==> src/rtl/response_collector.sv <==
// rtl/response_collector.sv - gathers parallel per-port responses into one summed result
//
// Tracks which targeted ports have answered after a fan-out request, sums their
// data (wrapping), ORs their error flags, enforces a COLLECT timeout and presents
// one result upstream over a valid/ready handshake.
//
// Ports:
//   clk, rst_n          clock, asynchronous active-low reset
//   start, abort        begin collection (IDLE only) / drop current operation
//   target_mask         ports expected to respond, latched on accepted start
//   busy                high whenever not IDLE
//   port_rsp_valid/ready/data/err   per-port response channels
//   out_valid/ready     result handshake
//   out_data            wrapping sum of accepted response data
//   out_err             OR of err over accepted responses
//   out_timeout         result produced by timeout
//   out_missing_mask    expected ports that never responded
module response_collector #(
  parameter int NUM_PORTS = 4,
  parameter int DATA_W    = 32,
  parameter int TIMEOUT   = 256
) (
  input  logic                          clk,
  input  logic                          rst_n,
  input  logic                          start,
  input  logic                          abort,
  input  logic [NUM_PORTS-1:0]          target_mask,
  output logic                          busy,
  input  logic [NUM_PORTS-1:0]          port_rsp_valid,
  output logic [NUM_PORTS-1:0]          port_rsp_ready,
  input  logic [NUM_PORTS*DATA_W-1:0]   port_rsp_data,
  input  logic [NUM_PORTS-1:0]          port_rsp_err,
  output logic                          out_valid,
  input  logic                          out_ready,
  output logic [DATA_W-1:0]             out_data,
  output logic                          out_err,
  output logic                          out_timeout,
  output logic [NUM_PORTS-1:0]          out_missing_mask
);

  localparam int TW = $clog2(TIMEOUT + 1);

  typedef enum logic [1:0] {
    S_IDLE,
    S_COLLECT,
    S_DONE
  } state_t;

  state_t                r_state;
  state_t                w_next;
  logic [NUM_PORTS-1:0]  r_expect;
  logic [NUM_PORTS-1:0]  r_got;
  logic [DATA_W-1:0]     r_acc;
  logic                  r_err;
  logic                  r_timeout;
  logic [NUM_PORTS-1:0]  r_missing;
  logic [TW-1:0]         r_timer;

  logic                  w_collect;
  logic                  w_done;
  logic [NUM_PORTS-1:0]  w_fire;
  logic [NUM_PORTS-1:0]  w_got_next;
  logic                  w_complete;
  logic                  w_last_tick;
  logic [DATA_W-1:0]     w_sum;
  logic                  w_err_in;

  assign w_collect = (r_state == S_COLLECT);
  assign w_done    = (r_state == S_DONE);

  // Ready depends only on registered state; a port drops out once it has answered.
  assign port_rsp_ready = w_collect ? (r_expect & ~r_got) : '0;

  // abort suppresses acceptance so nothing from an aborted cycle is ever counted.
  assign w_fire      = port_rsp_valid & port_rsp_ready & {NUM_PORTS{~abort}};
  assign w_got_next  = r_got | w_fire;
  assign w_complete  = (w_got_next == r_expect);
  assign w_last_tick = (r_timer == TW'(TIMEOUT - 1));

  always_comb begin
    w_sum    = r_acc;
    w_err_in = r_err;
    for (int i = 0; i < NUM_PORTS; i++) begin
      if (w_fire[i]) begin
        w_sum    = w_sum + port_rsp_data[i*DATA_W +: DATA_W];
        w_err_in = w_err_in | port_rsp_err[i];
      end
    end
  end

  always_comb begin
    w_next = r_state;
    case (r_state)
      S_IDLE: begin
        if (start && !abort)
          w_next = (target_mask == '0) ? S_DONE : S_COLLECT;
      end
      S_COLLECT: begin
        if (abort)
          w_next = S_IDLE;
        else if (w_complete || w_last_tick)
          w_next = S_DONE;
      end
      S_DONE: begin
        if (abort || out_ready)
          w_next = S_IDLE;
      end
      default: w_next = S_IDLE;
    endcase
  end

  always_ff @(posedge clk or negedge rst_n) begin
    if (!rst_n)
      r_state <= S_IDLE;
    else
      r_state <= w_next;
  end

  always_ff @(posedge clk or negedge rst_n) begin
    if (!rst_n) begin
      r_expect  <= '0;
      r_got     <= '0;
      r_acc     <= '0;
      r_err     <= 1'b0;
      r_timeout <= 1'b0;
      r_missing <= '0;
      r_timer   <= '0;
    end else begin
      case (r_state)
        S_IDLE: begin
          if (start && !abort) begin
            r_expect  <= target_mask;
            r_got     <= '0;
            r_acc     <= '0;
            r_err     <= 1'b0;
            r_timeout <= 1'b0;
            r_missing <= '0;
            r_timer   <= '0;
          end
        end
        S_COLLECT: begin
          if (!abort) begin
            r_got <= w_got_next;
            r_acc <= w_sum;
            r_err <= w_err_in;
            // Completion outranks timeout; the timer stops at TIMEOUT-1 and never wraps.
            if (!w_complete) begin
              if (w_last_tick) begin
                r_timeout <= 1'b1;
                r_missing <= r_expect & ~w_got_next;
              end else begin
                r_timer <= r_timer + TW'(1);
              end
            end
          end
        end
        default: ;
      endcase
    end
  end

  // Result fields are only exposed in DONE so stale partial sums never leak out.
  assign busy             = (r_state != S_IDLE);
  assign out_valid        = w_done;
  assign out_data         = w_done ? r_acc : '0;
  assign out_err          = w_done & r_err;
  assign out_timeout      = w_done & r_timeout;
  assign out_missing_mask = w_done ? r_missing : '0;

endmodule

==> config.mk <==
export PLATFORM = ihp-sg13g2
export DESIGN_NAME = response_collector
export DESIGN_NICKNAME = d
export VERILOG_FILES = /design/src/rtl/response_collector.sv
export SDC_FILE = /design/constraint.sdc
export NUM_CORES = 1
export LEC_CHECK = 0
export BUFFER_PORTS_ARGS = -buffer_cell sg13g2_buf_4
export CORE_AREA = 17 17 301 163
export DETAILED_ROUTE_END_ITERATION = 10
export DIE_AREA = 0 0 318 180
export PLACE_DENSITY_LB_ADDON = 0.25
export RECOVER_POWER = 50
export SETUP_SLACK_MARGIN = 0.3
export SYNTH_ARGS = -nofsm -noshare
export SYNTH_HDL_FRONTEND = slang
export SYNTH_SLANG_ARGS = --single-unit
==> constraint.sdc <==
create_clock -name clk -period 8.75 [get_ports clk]
set_clock_uncertainty 0.15 [all_clocks]
set_input_delay 1.75 -clock clk [delete_from_list [all_inputs] [get_ports clk]]
set_output_delay 1.75 -clock clk [all_outputs]
set_load 0.05 [all_outputs]
Word-level counts from Yosys, hierarchy flattened
Cells that the tools add are included.
Storage, ports and cells
  register bits after elaboration: 57
  input bits: 145
  output and inout bits: 44
  word-level logic and storage cells: 90
Operators by class
  add/subtract/negate cells: 5
  eq/ne operators: 11
  multiplexer cells: 39
  bitwise gates (word level): 14
  reductions and logical operators: 13
Operators with widths (number)
  2-to-1 mux 32 bit: 7
  adder 32 bit: 4
  one-hot mux 32 bit (2 select lines): 1
  2-to-1 mux 9 bit: 4
  2-to-1 mux 4 bit: 7
  one-hot mux 9 bit (2 select lines): 1
  bitwise AND 4 bit: 4
  one-hot mux 4 bit (2 select lines): 2
  2-to-1 mux 2 bit: 5
  AND reduction 5 bit: 2
  adder 9 x 1 -> 9 bit, second input constant: 1
  == test 9 x 8 -> 1 bit, second input constant: 1
  2-to-1 mux 1 bit: 9
  != test 2 bit, second input constant: 4
  NOT 4 bit: 2
  one-hot mux 2 bit (3 select lines): 1
  AND reduction 3 bit: 2
  == test 4 bit: 1
  logical NOT 4 bit: 1
  != test 2 x 1 -> 1 bit, second input constant: 2
  bitwise OR 1 bit: 4
  bitwise OR 4 bit: 1
  one-hot mux 1 bit (2 select lines): 2
  nonzero test 2 bit: 2
  10 further kinds: 12

Logic depth before layout (Yosys ltp)
Gate-level depths: netlist of the first run.
  depth after elaboration: 14
  mapped depth: 56
  depth with buffers taken out: 34

Worst setup path before layout of the first run
No wires, ideal clock.
  path type: in2reg
  start: input port abort
  end: register r_acc[31]
  arrival: 7414 ps
  setup slack: 1066 ps
  cell stages on the path: 49
  path buffers: 15
  cells stage by stage: buf_4 > nand2b_1 > nor3_2 > buf_4 > a22oi_1 > a221oi_1 > buf_4 > a21o_2 > nand4_1 > buf_4 > a221oi_1 > buf_4 > mux2_1 > o21ai_1 > nand2_2 > a21oi_2 > a21o_2 > nand4_1 > [... 13 more ...] > a221oi_1 > buf_4 > and4_1 > buf_8 > nor4_1 > nor4_2 > nand3_1 > nand2b_1 > mux2_1 > nor2b_2 > a221oi_1 > buf_4 > a221oi_1 > buf_2 > a221oi_1 > nor4_2 > mux2_1 > nand3_1
On the way
  cells in the longest elaborated chain, start to end: 11
  elaborated cells on any way between the ends: 16
  classes of those cells: add/sub: 3; eq/ne: 2; mux: 6; bitwise: 2; reduce/logical: 3
RTL lines
  from (decl): line 26  | input logic abort,
  NOT 1 bit: line 75  | assign w_fire = port_rsp_valid & port_rsp_ready & {NUM_PORTS{~abort}};
  bitwise AND 4 bit: line 75
  2-to-1 mux 32 bit: line 84  | if (w_fire[i]) begin
  adder 32 bit: line 85  | w_sum = w_sum + port_rsp_data[i*DATA_W +: DATA_W];
  2-to-1 mux 32 bit: line 84
  adder 32 bit: line 85
  2-to-1 mux 32 bit: line 84
  adder 32 bit: line 85
  2-to-1 mux 32 bit: line 84
  2-to-1 mux 32 bit: line 142  | if (!abort) begin
  one-hot mux 32 bit (2 select lines): line 129  | case (r_state)
  to (signal assigned): line 144  | r_acc <= w_sum;
  to (decl): line 53  | logic [DATA_W-1:0] r_acc;
Several ways; a longest one is shown, not always the timed one. The select of a mux whose other input is x is not followed.
A chain may end at the register's enable or synchronous reset.

Worst setup path after layout of the first run
  start: input port abort
  end: register r_acc[30]
The elaborated chain is that of the path after synthesis.

==> flow_summary.ini, run 1 <==
[run_status]
status = finished, violations left
failed_checks = fanout limit

[floorplan]
die_w_um = 318
core-area_sq_mm = 0.04075
initial_core_util_pct = 61.51
num_rows = 38
io_pins = 189
die-area_sq_mm = 0.05724
fp.dieH_um = 180
nWellTaps = 0

[drt]
metal3_length_um = 34430
drc = 0
routed_wl_um = 69700
viasPerCell = 7.000
metal2_length_um = 29890
wl_per_cell_um = 29.02
drtAntennaViolNets = 0
dr.pass1.iters = 5
wl_metal4_um = 4989
drt_iter0_markers = 1616
num_vias = 16820

[yosys]
synth_mux_area_share_pct = 4.742
syn_area_sq_mm = 0.02506
synth_compound_area_share_pct = 17.62
ys_types = 41
synth_top_area_share_pct = 11.14
synthTopCellsByArea = dfrbpq_1, xnor2_1, nand2_1
yosysSeqAreaShare_pct = 11.14
synth-warning-count = 1
yosysTopAreaCell = dfrbpq_1
ys_ff_latch = 57
avgSynthCellArea_sq_um = 11.09
synth_comb_area_leader = simple AND/OR/NAND/NOR gates
yosys_most_used_dff = dfrbpq_1
synthSimpleGateAreaFrac_pct = 42.20
syn_nets = 2405
syn_inst = 2260
synth_xor_area_share_pct = 10.14

[global_routing]
grt_pass1_wl_um = 104200
grt_max_degree = 17
antenna_found_initial = 0
grt_usage_pct = 14.97
grt-ovfl-total = 0
grt_pass1_vias = 15640

[min_path]
min_path_type = reg -> reg

[sta]
fin_crit_sh_pct = 94.83
slew_violations = 0
tightest_slew_ps = 750.3
rsz0062_at_grt = false
relSlewSlack_pct = 70.08
tns_ps = 0
max_freq_mhz = 120.5
fin_ws_ps = 452.4
finalSetupViolCount = 0
final_hold_viol_count = 0
whs_ps = 147.0
fanout_violations = 1
fin_crit_ps = 8298

[critical_path]
crit_required_ps = 8680
cpPeakStageDelay_ps = 290
start_kind = input port
cp_slowest_cell = nor3_1
worst_setup_path_end_kind = register
crit_arrival_ps = 8230
critPathMaxFanout = 8
worstSetupPathType = in -> reg
critPathMostFrequentCell = buf_1

[final_layout]
fin_cells = 2402
nets = 2542
diodes = 0
syn2layout_area_growth_pct = 9.765
drive_above_1_share_pct = 12.24
multi_input_area_sq_mm = 0.01885
fillers = 2180
fin_area_sq_mm = 0.02751
regArea_sq_mm = 0.002792

[clock_tree]
clk_pin_slew_ps = 20
clk_path_buf_depth = 2
htreeDepth = 4
clock_latency_ps = 220
cts_tree = done
cts_sinks = 57
ctsHoldBuffers = 0
root_buffer = buf_16
cts_buffers = 17

[power_and_ir_drop]
p_per_area_mw_per_mm2 = 71.59
combinationalPowerShare_pct = 55.4
seqPwrFrac_pct = 24.7
switching_share_pct = 41.87
peakVddDrop_mv = 1.769
p_switching_uw = 824.7
p_int_uw = 1144
p_leak_uw = 0.9795
clkPwrFrac_pct = 19.9

[placement]
port_buffers = 188
dp_cells = 2279
dp_hpwl_um = 57020
place_area_sq_mm = 0.02585
place_ws_ps = -126.9
gp_congestion = 0.5461

[flow_run]
cap_violations = 0
-- cell usage in the layout (no fill, tap or decap), types with 3 or more instances in the layout --
cell type,n
buf_1,231
nand2_1,227
nor2_1,192
buf_4,181
o21ai_1,164
xnor2_1,135
nand3_1,126
and2_1,101
a21oi_1,97
inv_1,93
nor3_1,76
nor4_1,68
nand4_1,62
a221oi_1,61
dfrbpq_1,57
mux2_1,54
a21o_1,53
or2_1,42
nand2b_1,42
xor2_1,40
and3_1,36
nor2b_1,31
nand3b_1,29
buf_2,29
a22oi_1,26
or3_1,22
or4_1,20
and4_1,18
nor4_2,17
buf_16,17
nor3_2,11
a21oi_2,11
nor2_2,8
mux2_2,5
a21o_2,5
and3_2,3
mux4_1,3
-- layer usage --
layer   global-route usage (%)  part of all wire [%]
Metal3                   27.25                    49
Metal4                  0.5378                   7.2
Metal5                  0.1184                  0.57
Metal2                   32.43                    43
-- logic make-up after synthesis --
logic type	Yosys count
AND/OR/NAND/NOR	1138
AO/OA/AOI/OAI	417
buffers and inverters	411
XOR/XNOR	175
multiplexers	62
flip-flops	57
-- worst max-delay path, delay by kind of cell --
| kind | cells | cell delay, ps |
|---|---|---|
| AO/OA/AOI/OAI | 10 | 1390 |
| XOR/XNOR | 2 | 250 |
| multiplexers | 2 | 330 |
| AND/OR/NAND/NOR | 19 | 2840 |
| buffers and inverters | 13 | 1680 |
-- power groups by stage --
stage	registers (uW)	logic, uW	clock network, uW
floorplan	450	847	0
global placement	485	961	0
detailed placement	486	994	0
CTS	484	1010	392
global route	491	1180	405
finish	486	1090	392
-- per-stage QoR --
stage                     power (uW)  util, %
after global placement          1446    63.43
final                           1970    67.52
after floorplan                 1298        -
after detailed placement        1480    63.43
after CTS                       1882    65.62
after global routing            2072    67.52
-- worst paths after layout --
path,to,slack [ps],cells past startpoint,start
min reg2reg,r_timer[8],150,2,r_timer[8]
min in group asynchronous,r_acc[29],1690,1,rst_n
max in group asynchronous,r_missing[2],6170,3,rst_n
max,r_acc[30],450,46,abort
min,r_timer[8],150,2,r_timer[8]
max reg2reg,r_acc[30],1620,46,r_state[0]
-- registers in the layout, summed over array words and instances, names as in the netlist --
register	flops
r_acc	32
r_timer	9
r_expect	4
r_got	4
r_missing	4
r_state	2
r_err	1
r_timeout	1
-- cell usage after synthesis, types with 57 or more instances --
cell type / n
a21oi_1: 101
a221oi_1: 61
and2_1: 101
buf_1: 205
buf_2: 62
dfrbpq_1: 57
inv_1: 86
mux2_1: 57
nand2_1: 227
nand3_1: 126
nand4_1: 62
nor2_1: 194
nor3_1: 79
nor4_1: 74
o21ai_1: 164
xnor2_1: 135
-- repair_timing --
action                                  4_1_cts  5_1_grt
gates resized for setup                       1       34
endpoints found under the setup margin        5        8
setup buffers                                10       89
pin swaps                                     7       49
-- layout make-up --
class / count / share of cell area (%)
clock buffers: 17 / 2.803
clock inverters: 7 / 0.1385
inverters: 86 / 1.702
multi-input cells: 1792 / 68.50
flip-flops and latches: 57 / 10.15
repair buffers: 443 / 16.71
Note: power is estimated with default switching activity, not from simulation.
==> run 2: changes to the inputs <==
--- a/config.mk
+++ b/config.mk
@@ -6,9 +6,9 @@
 export NUM_CORES = 1
 export LEC_CHECK = 0
 export BUFFER_PORTS_ARGS = -buffer_cell sg13g2_buf_4
-export CORE_AREA = 17 17 301 163
+export CORE_AREA = 17 17 315 170
 export DETAILED_ROUTE_END_ITERATION = 10
-export DIE_AREA = 0 0 318 180
+export DIE_AREA = 0 0 332 187
 export PLACE_DENSITY_LB_ADDON = 0.25
 export RECOVER_POWER = 50
 export SETUP_SLACK_MARGIN = 0.3
==> constraint.sdc (replaced) <==
create_clock -name clk -period 7.25 [get_ports clk]
set_clock_uncertainty 0.15 [all_clocks]
set_input_delay 1.45 -clock clk [delete_from_list [all_inputs] [get_ports clk]]
set_output_delay 1.45 -clock clk [all_outputs]
set_load 0.05 [all_outputs]
==> run 2 against run 1 <==
The flow finishes with violations (fanout limit, setup timing). Setup slack worse by 700 ps. Critical path type unchanged. Critical endpoint is now r_acc[31]. Combinational power increased by 31%. Sequential power grew 20%.
==> flow_summary.ini, run 2 (synthesized netlist as in run 1, its figures left out) <==
[run_status]
status = finished, violations left
failed_checks = fanout limit, setup timing

[final_layout]
largest_reg_flops = 32
regArea_sq_mm = 0.002792
fillers = 2335
top_regs = r_acc (32), r_timer (9)
nets = 2898
layout_common_cells = buf_1, nand2_1, nor2_1, buf_4, o21ai_1
multi_input_area_sq_mm = 0.01905
final_common_cell = buf_1
syn2layout_area_growth_pct = 22.19
drive_above_1_share_pct = 13.92
fin_cells = 2758
regMostFlops = r_acc
diodes = 0

[critical_path]
timing.rr.start = r_acc[1]
worstSetupPathType = in -> reg
worst_setup_path_end_kind = register
crit_arrival_ps = 7440
cpPeakStageDelay_ps = 230
cp_slowest_cell = and3_2
cp-startpoint = abort
critPathMaxFanout = 5
crit_required_ps = 7190
start_kind = input port

[clock_tree]
clock_latency_ps = 210
htreeDepth = 4
cts_tree = done
clk_path_buf_depth = 2
root_buffer = buf_16
ctsHoldBuffers = 0
clk_pin_slew_ps = 20
cts_sinks = 57
cts_buffers = 17

[drt]
routed_wl_um = 63690
metal3_length_um = 25690
wl_metal4_um = 4353
highest_layer = Metal5
viasPerCell = 6.224
drtAntennaViolNets = 0
wl_per_cell_um = 23.09
drt_iter0_markers = 1261
drc = 0
metal2_length_um = 33620
dr.pass1.iters = 5
num_vias = 17170

[floorplan]
num_rows = 39
io_pins = 189
fp.dieH_um = 187
die_w_um = 332
die-area_sq_mm = 0.06208
initial_core_util_pct = 57.13
nWellTaps = 0
core-area_sq_mm = 0.04387

[placement]
port_buffers = 188
dp_cells = 2617
dp_hpwl_um = 51100
place_ws_ps = -337.8
gp_congestion = 0.5058

[global_routing]
grt_pass1_wl_um = 99630
grt_usage_pct = 13.02
grt_max_degree = 17
antenna_found_initial = 0
grt_pass1_vias = 15910
grt-ovfl-total = 0

[sta]
relSlewSlack_pct = 83.71
tightest_slew_ps = 408.4
finalSetupViolCount = 4
max_freq_mhz = 133.4
whs_ps = 146.0
rsz0062_at_grt = true
fin_crit_sh_pct = 103.4
final_hold_viol_count = 0
fanout_violations = 1
slew_violations = 0
fin_ws_ps = -248.4
fin_crit_ps = 7498

[power_and_ir_drop]
p_leak_uw = 1.005
p_per_area_mw_per_mm2 = 81.07
finalPower_uw = 2483
peakVddDrop_mv = 3.108

[min_path]
hp-start = r_acc[14]
min_path_type = reg -> reg

[flow_run]
cap_violations = 0
==> run 2: cell types whose count changed in the layout (fill, tap and decap cells not counted), sizes merged <==
cell,delta
dlygate4sd2,-2
buf,+358
==> run 2: final cells by class <==
cell class | instances | share of cell area (%)
Inverter | 86 | 1.528
Sequential cell | 57 | 9.117
Timing Repair Buffer | 799 | 24.51
Clock inverter | 7 | 0.1244
Multi-Input combinational cell | 1792 | 62.20
Clock buffer | 17 | 2.518
==> run 2: timing repair <==
item	in CTS	in global routing
gates resized for setup	42	35
setup buffers	73	44
pin swaps	74	83
endpoints found under the setup margin	7	10
==> run 2: per-layer routing <==
layer	vias up	track usage [%]
Metal5	-	0
Metal4	6	0.4649
Metal3	727	18.71
Metal2	7642	35.12
Metal1	8790	-
==> run 2: path summary, 6_finish.rpt <==
path / slack (ps) / depth (start not counted) / endpoint
worst max-delay path: -250 / 46 / r_acc[31]
worst min-delay path: 150 / 2 / r_acc[14]
worst max register to register: 600 / 46 / r_acc[31]
worst min register to register: 150 / 2 / r_acc[14]
max in group asynchronous: 4560 / 5 / r_acc[9]
min in group asynchronous: 1330 / 1 / r_acc[25]
==> run 2: where the power goes <==
group / switching [uW] / internal, uW / total (uW)
combinational: 796 / 635 / 1430
clock: 128 / 340 / 469
sequential: 56.3 / 526 / 582
==> run 2: critical path, delay by kind of cell <==
family / cells / cell delay, ps
and+or+nand+nor: 22 / 2870
AOI/OAI and AO/OA: 10 / 1470
buffers and inverters: 12 / 1190
muxes: 2 / 400
==> run 2: through the flow <==
stage | utilization (%) | cell area, sq um | setup TNS, ps
2_1_floorplan | - | 25090 | -17.05
3_3_place_gp | 64.92 | 28480 | -399.5
3_5_place_dp | 64.92 | 28480 | -1324
4_1_cts | 68.60 | 30100 | 0
5_1_grt | 69.81 | 30630 | -3115
6_report | 69.81 | 30630 | -584.3
==> run 3: changes to the inputs <==
--- a/config.mk
+++ b/config.mk
@@ -6,9 +6,11 @@
 export NUM_CORES = 1
 export LEC_CHECK = 0
 export BUFFER_PORTS_ARGS = -buffer_cell sg13g2_buf_4
-export CORE_AREA = 17 17 315 170
+export CELL_PAD_IN_SITES_DETAIL_PLACEMENT = 0
+export CELL_PAD_IN_SITES_GLOBAL_PLACEMENT = 1
+export CORE_AREA = 17 17 364 194
 export DETAILED_ROUTE_END_ITERATION = 10
-export DIE_AREA = 0 0 332 187
+export DIE_AREA = 0 0 381 211
 export PLACE_DENSITY_LB_ADDON = 0.25
 export RECOVER_POWER = 50
 export SETUP_SLACK_MARGIN = 0.3
==> run 3 against run 2 <==
The flow still finishes with violations (fanout limit, setup timing). Largest cell class unchanged. Final area grew 1.5%. Power grew 4.2%. Utilization shrank 18 points. Highest routed layer unchanged. First-iteration DRC count shrank 28%. Setup slack gained 28 ps.
==> flow_summary.ini, run 3 (synthesized netlist as in run 1, its figures left out) <==
[sta]
fin_ws_ps = -220.4
relSlewSlack_pct = 81.52
final_hold_viol_count = 0
tns_ps = -781.6
whs_ps = 146.9
tightest_slew_ps = 463.4
fanout_violations = 1
slew_violations = 0
max_freq_mhz = 133.9
fin_crit_sh_pct = 103.0
rsz0062_at_grt = true
fin_crit_ps = 7470
finalSetupViolCount = 5

[final_layout]
final_common_cell = buf_1
layout_common_cells = buf_1, nand2_1, nor2_1, buf_4, o21ai_1
largest_reg_flops = 32
regMostFlops = r_acc
final_util_pct = 51.57
diodes = 0
fillers = 3812
syn2layout_area_growth_pct = 23.98
fin_area_sq_mm = 0.03107
top_regs = r_acc (32), r_timer (9)
nets = 2938
drive_above_1_share_pct = 14.40

[drt]
wl_per_cell_um = 26.74
drt_iter0_markers = 909
routed_wl_um = 74820
num_vias = 17300
dr.pass1.iters = 4
drtAntennaViolNets = 0
drc = 0
viasPerCell = 6.183

[critical_path]
cp-startpoint = port_rsp_data[1]
crit_arrival_ps = 7400
start_kind = input port
crit_required_ps = 7180
r2r-end = r_acc[30]
timing.rr.start = r_expect[0]
cpPeakStageDelay_ps = 250
r2r_slack_ps = 720
cp_slowest_cell = a221oi_1
critPathMaxFanout = 8
worstSetupPathType = in -> reg
worstRegToRegCells = 45
worst_setup_path_end_kind = register

[clock_tree]
clk_pin_slew_ps = 20
htreeDepth = 4
clock_latency_ps = 220
cts_sinks = 57
cts_buffers = 17
root_buffer = buf_16
cts_tree = done
clk_path_buf_depth = 2

[floorplan]
die-area_sq_mm = 0.08039
num_rows = 46
nWellTaps = 0
core-area_sq_mm = 0.06026
die_w_um = 381
initial_core_util_pct = 41.59
fp.dieH_um = 211
io_pins = 189

[power_and_ir_drop]
peakVddDrop_mv = 1.971
finalPower_uw = 2587
p_leak_uw = 1.964
p_per_area_mw_per_mm2 = 83.25

[global_routing]
antenna_found_initial = 0
grt_usage_pct = 11.75
grt_pass1_vias = 17570
grt-ovfl-total = 0
grt_max_degree = 17
grt_pass1_wl_um = 114500

[min_path]
whs_path_depth = 2
hold_end = r_timer[8]
min_path_type = reg -> reg
hp-start = r_timer[8]

[flow_run]
cap_violations = 0

[placement]
dp_hpwl_um = 63060
gp_congestion = 0.5235
place_area_sq_mm = 0.02900
port_buffers = 188

[run_status]
failed_checks = fanout limit, setup timing
status = finished, violations left
[run 3: changes by cell type in the layout (fill, tap and decap cells not counted), sizes merged]
cell,previous run,this run
buf,816,856
[run 3: layout make-up]
cell class	instances	area, sq um	area share (%)
Clock inverter	7	38.10	0.1226
Multi-Input combinational cell	1792	19100	61.47
Inverter	86	468.1	1.506
Sequential cell	57	2792	8.986
Clock buffer	17	771.1	2.482
Timing Repair Buffer	839	7904	25.44
[run 3: worst max-delay path by stage]
stage / endpoint / cells after the start
2_1_floorplan: r_acc[31] / 50
3_3_place_gp: r_acc[29] / 42
3_5_place_dp: r_acc[30] / 42
4_1_cts: r_acc[30] / 43
5_1_grt: r_acc[29] / 47
6_report: r_acc[30] / 47
[run 3: metal layers]
metal / share of wire (%) / GRT usage (%) / wire length [um]
Metal2: 45 / 24.41 / 33940
Metal3: 51 / 22.44 / 38140
Metal4: 3.7 / 0.2403 / 2731
Metal5: 0.0013 / 0 / 1
[run 3: where the power goes]
| part | internal, uW | switching [uW] | total (uW) |
|---|---|---|---|
| registers | 526 | 62.5 | 589 |
| logic | 666 | 855 | 1520 |
| clock network | 340 | 136 | 477 |
[run 3: through the flow]
stage / std cells / worst slack [ps]
after floorplan: 2260 / -17.05
after global placement: 2676 / -391.1
after detailed placement: 2676 / -664.9
after CTS: 2765 / -118.6
after global routing: 2798 / -577.3
final: 2798 / -220.4
[run 3: what timing repair did]
item,in CTS,in global routing
setup buffers,65,33
hold buffers,0,0
pin swaps,79,59
endpoints found under the setup margin,7,10
resized for setup,49,40
[run 3: worst max-delay path, delay by kind of cell]
family	cells	cell delay, ps
XOR/XNOR	1	100
AO/OA/AOI/OAI	16	1960
multiplexers	1	200
AND/OR/NAND/NOR	16	2270
buffers and inverters	13	1390
